===== config.mk =====
export PLATFORM = asap7
export DESIGN_NAME = checkout_ctrl_flat
export DESIGN_NICKNAME = d
export VERILOG_FILES = /design/src/rtl/checkout_pkg.sv /design/src/rtl/checkout_ctrl_if.sv /design/src/rtl/checkout_ctrl_sat_counter.sv /design/src/rtl/checkout_ctrl.sv /design/src/flat_wrapper.sv
export SDC_FILE = /design/constraint.sdc
export NUM_CORES = 1
export LEC_CHECK = 0
export BUFFER_PORTS_ARGS = -buffer_cell BUFx2_ASAP7_75t_R
export CORE_MARGIN = 0.75
export CORE_UTILIZATION = 40
export CORNER = BC
export DETAILED_ROUTE_END_ITERATION = 8
export GPL_ROUTABILITY_DRIVEN = 1
export SLEW_MARGIN = 20
export SYNTH_ARGS = -nofsm -noshare
export SYNTH_HDL_FRONTEND = slang
export SYNTH_SLANG_ARGS = --single-unit

===== constraint.sdc =====
# times in ps, capacitances in fF
create_clock -name clk -period 280 [get_ports clk]
set_input_delay 56 -clock clk [delete_from_list [all_inputs] [get_ports clk]]
set_output_delay 56 -clock clk [all_outputs]
set_load 1 [all_outputs]

===== src/rtl/checkout_pkg.sv =====
// Shared types and UPC classification helpers for the checkout-lane controller.
package checkout_pkg;

    typedef enum logic [1:0] {
        IDLE,
        SCAN,
        ALARM,
        DONE
    } state_t;

    localparam int unsigned UPC_M = 3;
    localparam int unsigned UPC_U = 2;
    localparam int unsigned UPC_P = 1;
    localparam int unsigned UPC_C = 0;

    function automatic logic is_stolen(input logic [3:0] upc);
        return (upc[UPC_U] & ~upc[UPC_P] & ~upc[UPC_M])
             | (~upc[UPC_M] & ~upc[UPC_U] & ~upc[UPC_C]);
    endfunction

    function automatic logic is_disc(input logic [3:0] upc);
        return (upc[UPC_M] & ~upc[UPC_U]) | (upc[UPC_P] & upc[UPC_C]);
    endfunction

endpackage


===== src/rtl/checkout_ctrl_if.sv =====
// Scanner-to-controller handshake: valid/ready plus the scanned code and security mark.
interface checkout_ctrl_if;
    logic       scan_valid;
    logic       scan_ready;
    logic [3:0] upc;
    logic       mark;

    modport master (output scan_valid, output upc, output mark, input scan_ready);
    modport slave  (input scan_valid, input upc, input mark, output scan_ready);
endinterface


===== src/rtl/checkout_ctrl_sat_counter.sv =====
// Saturating counter with synchronous load (priority) and increment.
module sat_counter #(
    parameter int unsigned CNT_W = 8
) (
    input  logic             clk,
    input  logic             reset,
    input  logic             load,
    input  logic [CNT_W-1:0] load_val,
    input  logic             inc,
    output logic [CNT_W-1:0] count
);

    always_ff @(posedge clk) begin
        if (reset) begin
            count <= '0;
        end else if (load) begin
            count <= load_val;
        end else if (inc && (count != '1)) begin
            count <= count + CNT_W'(1);
        end
    end

endmodule


===== src/rtl/checkout_ctrl.sv =====
// Checkout-lane sequencer: accepts scanned codes, counts items/discounts per
// transaction, and raises a held theft alarm for unmarked theft-prone items.
module checkout_ctrl
    import checkout_pkg::*;
#(
    parameter int unsigned CNT_W        = 8,
    parameter int unsigned ALARM_CYCLES = 4
) (
    input  logic             clk,
    input  logic             reset,
    checkout_ctrl_if.slave   scan,
    input  logic             checkout,
    input  logic             clear_alarm,
    output logic             alarm,
    output logic [3:0]       alarm_upc,
    output logic [CNT_W-1:0] item_count,
    output logic [CNT_W-1:0] disc_count,
    output logic             done
);

    localparam int unsigned         HOLD_W    = (ALARM_CYCLES > 1) ? $clog2(ALARM_CYCLES) : 1;
    localparam logic [HOLD_W-1:0]   HOLD_INIT = HOLD_W'(ALARM_CYCLES - 1);

    state_t            state;
    state_t            state_nxt;
    logic [HOLD_W-1:0] hold;
    logic              ready;
    logic              accept;
    logic              trig;
    logic              item_disc;
    logic              cnt_load;
    logic              item_inc;
    logic              disc_inc;

    assign ready           = (state == IDLE) || (state == SCAN);
    assign scan.scan_ready = ready;
    assign accept          = scan.scan_valid & ready;
    assign trig            = accept & is_stolen(scan.upc) & ~scan.mark;
    assign item_disc       = is_disc(scan.upc);

    always_ff @(posedge clk) begin
        if (reset) begin
            state <= IDLE;
        end else begin
            state <= state_nxt;
        end
    end

    // A same-cycle alarm trigger outranks checkout, so the alarm test comes first.
    always_comb begin
        state_nxt = state;
        cnt_load  = 1'b0;
        item_inc  = 1'b0;
        disc_inc  = 1'b0;
        case (state)
            IDLE: begin
                if (accept) begin
                    cnt_load  = 1'b1;
                    state_nxt = trig ? ALARM : SCAN;
                end
            end
            SCAN: begin
                if (accept) begin
                    item_inc = 1'b1;
                    disc_inc = item_disc;
                end
                if (trig) begin
                    state_nxt = ALARM;
                end else if (checkout) begin
                    state_nxt = DONE;
                end
            end
            ALARM: begin
                if ((hold == '0) && clear_alarm) begin
                    state_nxt = SCAN;
                end
            end
            DONE: begin
                state_nxt = IDLE;
            end
            default: begin
                state_nxt = IDLE;
            end
        endcase
    end

    always_ff @(posedge clk) begin
        if (reset) begin
            alarm     <= 1'b0;
            alarm_upc <= '0;
            done      <= 1'b0;
            hold      <= '0;
        end else begin
            alarm <= (state_nxt == ALARM);
            done  <= (state_nxt == DONE);
            if (trig) begin
                alarm_upc <= scan.upc;
                hold      <= HOLD_INIT;
            end else if ((state == ALARM) && (hold != '0)) begin
                hold <= hold - HOLD_W'(1);
            end
        end
    end

    sat_counter #(.CNT_W(CNT_W)) u_item_cnt (
        .clk      (clk),
        .reset    (reset),
        .load     (cnt_load),
        .load_val (CNT_W'(1)),
        .inc      (item_inc),
        .count    (item_count)
    );

    sat_counter #(.CNT_W(CNT_W)) u_disc_cnt (
        .clk      (clk),
        .reset    (reset),
        .load     (cnt_load),
        .load_val (CNT_W'(item_disc)),
        .inc      (disc_inc),
        .count    (disc_count)
    );

endmodule


===== src/flat_wrapper.sv =====
// flat-port wrapper written by rule: the top's interface ports become plain ports
module checkout_ctrl_flat import checkout_pkg::*;
#(
    parameter int unsigned CNT_W        = 8,
    parameter int unsigned ALARM_CYCLES = 4
)
  (clk, reset, checkout, clear_alarm, alarm, alarm_upc, item_count, disc_count, done, scan_scan_valid, scan_upc, scan_mark, scan_scan_ready);
  checkout_ctrl_if scan_i ();
  input  logic clk;
  input  logic reset;
  input  logic checkout;
  input  logic clear_alarm;
  output logic alarm;
  output logic [3:0] alarm_upc;
  output logic [CNT_W-1:0] item_count;
  output logic [CNT_W-1:0] disc_count;
  output logic done;
  input wire logic [$bits(scan_i.scan_valid)-1:0] scan_scan_valid;
  input wire logic [$bits(scan_i.upc)-1:0] scan_upc;
  input wire logic [$bits(scan_i.mark)-1:0] scan_mark;
  output wire logic [$bits(scan_i.scan_ready)-1:0] scan_scan_ready;
  assign scan_i.scan_valid = scan_scan_valid;
  assign scan_i.upc = scan_upc;
  assign scan_i.mark = scan_mark;
  assign scan_scan_ready = scan_i.scan_ready;
  checkout_ctrl #(.CNT_W(CNT_W), .ALARM_CYCLES(ALARM_CYCLES)) u_core (.clk(clk), .reset(reset), .scan(scan_i), .checkout(checkout), .clear_alarm(clear_alarm), .alarm(alarm), .alarm_upc(alarm_upc), .item_count(item_count), .disc_count(disc_count), .done(done));
endmodule

==> results.ini, run 1 <==
[run_status]
status = complete, no violations

[critical_path]
required_ps = 224
cp-end-kind = output port
critPathLaunchType = register
cp.arrival_ps = 122
crit_fanout = 5
path_class = register to output port

[floorplanning]
core_um2 = 45.9
ios = 33
initial_core_util = 0.409
row_count = 25
die_h_um = 8.35
dieArea_um2 = 69.7
die-width_um = 8.35

[power]
p_leak_nw = 13.6
power_mw = 0.252
vdd.ir_drop.worst_uv = 2210
powerDensity_mw_per_mm2 = 11100

[flow_run]
maxCapViolations = 0

[placement]
hpwl_um = 267
portBuffers = 32
placed_area_um2 = 22.4
detailedPlace.worstSlack_ps = 89.4
routabilityCongestion = 0.524

[synthesis]
ys_top_cells_by_area = DFFHQNx1, INVx1, AND3x1, OR4x1, OA21x2
syn_inst = 153
yosys.area.top_type_share = 0.404
avgSynthCellArea_um2 = 0.123
ys_types = 25
synth-seq-cells = 26
async_flop_share = 0
synth_most_common_cell = INVx1
synth_commonest_cells = INVx1, DFFHQNx1, AND3x1
seq_area_frac_synth = 0.404
yosys_most_used_dff = DFFHQNx1
ys_warn_count = 1
syn_area_um2 = 18.8
synthesis.nets = 163
synth_top_area_cell = DFFHQNx1

[grt]
grt_pass1_vias = 1358
groute.usage.overall = 0.0629
grt_max_degree = 16
grt-ovfl-total = 0
grt_pass1_wl_um = 559

[clock_network]
cts_max_level = 1
holdBufCountCts = 0
cts_setup_buffers = 0
clkTransAtPathRegs_ps = 35
cts_sinks = 26
cts_buffers = 3
cts_max_path_buffers = 2
cts_tree = built
clk-insertion-delay-late_ps = 39
cts_root_buf = BUFx2
cts_resized = 0

[routing]
firstDrtPassIters = 2
wl_um = 328
via_per_inst = 5.78
wl_per_cell_um = 1.38
first_iter_violations = 22
vias = 1371
drtAntennaViolNets = 0
drc_errors = 0

[sta]
period_share = 0.636
fin_worst_skew_ps = 4.49
maxSlewHeadroom = 0.784
setup_violations = 0
rsz0062_at_grt = no
tns_ps = 0
final_hold_viol_count = 0
fmax_mhz = 5620
post-route-min-period_ps = 178
slew_violations = 0
setup_slack_ps = 102
tightest_slew_ps = 69.0

[finish]
diodes = 0
area_growth_pct = 21.0
fin_nets = 198
n_fill_cell = 256
design_area_um2 = 22.7
layout-drive-gt1-share = 0.353

[worst_hold_path]
min_path_type = input port to register

## worst max-delay path: stages, from the launching register on
cell and delay, ps:
DFFHQNx1 54, INVx1 14, BUFx2 16
## stage by stage
| stage | hold WS [ps] | util | instances |
|---|---|---|---|
| 5_1_grt | 31.6 | 0.494 | 237 |
| 4_1_cts | 32.2 | 0.494 | 237 |
| 3_3_place_gp | 40.8 | 0.488 | 233 |
| 6_report | 32.3 | 0.494 | 237 |
| 3_5_place_dp | 40.3 | 0.488 | 233 |
| 2_1_floorplan | 41.8 | - | 153 |
## per-layer routing
layer	part of all wire	vias up	GRT usage	wire [um]
M4	0.070	19	0.0194	23
M6	0	0	0	0
M5	0.040	0	0.0210	13
M2	0.38	716	0.130	126
M7	0	-	0	0
M1	-	574	-	-
M3	0.50	62	0.132	165
## registers in the layout, summed over array words and instances, names as in the netlist
register / cells
u_core.alarm: 1
u_core.done: 1
u_core.state: 2
u_core.alarm_upc: 4
u_core.hold: 2
u_core.u_item_cnt.count: 8
u_core.u_disc_cnt.count: 8
## worst paths after layout
path                                                 start                    endpoint  slack, ps  cells past startpoint
worst min register to register         u_core.alarm_upc[3]         u_core.alarm_upc[3]         42                      2
worst min-delay path                                 reset              u_core.hold[1]         32                      2
worst max register to register             u_core.state[1]  u_core.u_disc_cnt.count[6]        103                      5
worst max-delay path            u_core.u_item_cnt.count[6]               item_count[6]        102                      2
## power breakdown
group / total [mW] / switching (mW) / internal (mW)
combinational: 0.0401 / 0.0220 / 0.0181
sequential: 0.150 / 0.00451 / 0.145
clock: 0.0622 / 0.0453 / 0.0169
total: 0.252 / 0.0718 / 0.180
## placed cells by master, fill, tap and decap left out, drive strengths merged
cell type  count
OR2            1
AO21           7
NAND2          7
OR4            9
OA21           8
INV           33
AOI22          2
OR5            2
AOI211         1
OA211          5
AND3          12
AOI21          5
NOR3           1
OR3            7
DFFHQN        26
AND2           9
BUF           35
OAI21          4
XNOR2          4
NOR2           9
## layout make-up
type	instances	area, um^2	share of cell area
inverters	32	1.40	0.0617
well taps	50	1.46	0.0642
multi-input cells	93	9.64	0.425
repair buffers	32	2.33	0.103
clock buffers	3	0.219	0.00963
clock inverters	1	0.0729	0.00321
flip-flops and latches	26	7.58	0.334
## cells by family after synthesis
kind of cell / synth area share
simple gates: 0.291
flops: 0.404
compound gates: 0.188
xor+xnor: 0.0350
buf+inv: 0.0824
No activity file was read; power rests on OpenSTA's default activity.
==> inputs of run 2 (changes only) <==
--- a/config.mk
+++ b/config.mk
@@ -11,6 +11,7 @@
 export CORNER = BC
 export DETAILED_ROUTE_END_ITERATION = 8
 export GPL_ROUTABILITY_DRIVEN = 1
+export PLACE_DENSITY = 0.65
 export SLEW_MARGIN = 20
 export SYNTH_ARGS = -nofsm -noshare
 export SYNTH_HDL_FRONTEND = slang
==> constraint.sdc (replaced) <==
# times in ps, capacitances in fF
create_clock -name clk -period 160 [get_ports clk]
set_input_delay 32 -clock clk [delete_from_list [all_inputs] [get_ports clk]]
set_output_delay 32 -clock clk [all_outputs]
set_load 1 [all_outputs]
==> results.ini, run 2 (synthesis results as in run 1) <==
[floorplanning]
dieArea_um2 = 69.7
ios = 33
core_um2 = 45.9
initial_core_util = 0.409
row_count = 25
die-width_um = 8.35
die_h_um = 8.35

[finish]
fin_nets = 224
fin_util = 0.546
diodes = 0
area_growth_pct = 33.6
final_common_cell = BUFx2
biggestRegsByFlops = u_core.u_disc_cnt.count (8), u_core.u_item_cnt.count (8), u_core.alarm_upc (4)
layout-drive-gt1-share = 0.451
final_cell_mix = BUFx2, INVx1, BUFx3, DFFHQNx1, AND3x1

[worst_hold_path]
hold_start = reset
hold_end = u_core.hold[1]
whs_path_depth = 3
min_path_type = input port to register

[sta]
slew_violations = 0
fmax_mhz = 6230
tightest_slew_ps = 48.7
rsz0062_at_grt = yes
setup_violations = 2
fin_worst_skew_ps = 4.31
maxSlewHeadroom = 0.848
final_hold_viol_count = 0
period_share = 1.00
post-route-min-period_ps = 161
setup_slack_ps = -0.640

[routing]
wl_um = 345
wl_per_cell_um = 1.31
firstDrtPassIters = 3
drtAntennaViolNets = 0
first_iter_violations = 16
via_per_inst = 5.70
drc_errors = 0
vias = 1498

[clock_network]
clk-insertion-delay-late_ps = 38
cts_max_path_buffers = 2
cts_sinks = 26
cts_tree = built
cts_buffers = 3
clkTransAtPathRegs_ps = 35
cts_max_level = 1
cts_root_buf = BUFx2

[critical_path]
cp_top_family = simple AND/OR/NAND/NOR gates
crit_fanout = 9
crit_buf_inv = 2
cp-end-kind = register
required_ps = 189
r2r_slack_ps = -0.6
rr_startpoint = u_core.state[1]
r2r-end = u_core.u_disc_cnt.count[3]
cp.depth = 5
slowest_delay_ps = 50
crit_top_cell = AND3x1
crit_chain = BUFx4f > AND3x1 > NOR2x1 > BUFx3 > AND3x1
cp.arrival_ps = 190
path_class = register to register
rr_worst_depth = 5
critPathLaunchType = register
crit_slowest_cell = DFFHQNx2

[grt]
grt-ovfl-total = 0
groute.usage.overall = 0.0685
grt_max_degree = 16
grt_pass1_vias = 1559
grt_pass1_wl_um = 608

[run_status]
violations = negative setup slack
status = finished with violations

[placement]
hpwl_um = 287
routabilityCongestion = 0.563
portBuffers = 32

[power]
p_leak_nw = 16.8
power_mw = 0.457
powerDensity_mw_per_mm2 = 18200
vdd.ir_drop.worst_uv = 3640

[flow_run]
maxCapViolations = 0

run 2: metrics by stage:
stage               setup WS [ps]  hold slack, ps  instance area (um^2)  std cells  setup TNS (ps)
global placement            -1.95            40.6                  24.4        256           -1.95
CTS                         0.582            15.8                  24.7        260               0
global route                -6.03            16.4                  25.1        263           -23.7
floorplan                   -5.60            41.8                  18.8        153           -13.7
finish                     -0.640            16.5                  25.1        263           -1.20
detailed placement          -4.11            40.5                  24.4        256           -4.50
run 2: where the power goes:
| group | internal, mW | switching, mW | total, mW |
|---|---|---|---|
| clock network | 0.0296 | 0.0794 | 0.109 |
| logic | 0.0440 | 0.0448 | 0.0888 |
| registers | 0.255 | 0.00450 | 0.259 |
run 2: area by class of cell:
cell class / instances / area, um^2
Clock buffer: 3 / 0.219
Clock inverter: 1 / 0.0729
Fill cell: 251 / 20.9
Inverter: 32 / 1.44
Multi-Input combinational cell: 93 / 9.64
Sequential cell: 26 / 7.60
Tap cell: 50 / 1.46
Timing Repair Buffer: 58 / 4.64
run 2: how the worst max path moves through the flow:
| stage | startpoint | endpoint | slack (ps) |
|---|---|---|---|
| 5_1_grt | u_core.state[1] | u_core.u_disc_cnt.count[1] | -6 |
| 3_3_place_gp | scan_upc[2] | u_core.u_disc_cnt.count[6] | -2 |
| 6_report | u_core.state[1] | u_core.u_disc_cnt.count[3] | -0.6 |
| 3_5_place_dp | scan_upc[2] | u_core.u_disc_cnt.count[6] | -4 |
| 2_1_floorplan | u_core.state[1] | u_core.hold[0] | -6 |
| 4_1_cts | u_core.state[1] | u_core.u_disc_cnt.count[1] | 0.6 |
run 2: per-layer routing:
layer  part of all wire  vias to the layer above  wire (um)  track usage
M1                    -                      627          -            -
M5                0.043                        0         15       0.0261
M7                    0                        -          0            0
M3                 0.49                       77        169        0.146
M4                0.084                       18         29       0.0206
M6                    0                        0          0            0
M2                 0.38                      776        131        0.139
run 2: repair_timing:
action | in CTS | in global routing
resized for setup | 0 | 4
endpoints found under the setup margin | 0 | 14
hold endpoints to repair | 0 | 0
hold buffers | 0 | 0
setup buffers | 0 | 3
run 2: worst register-to-register path: stages (launching register included):
cell	delay [ps]
DFFHQNx2	50
BUFx4f	19
AND3x1	16
NOR2x1	25
BUFx3	24
AND3x1	18
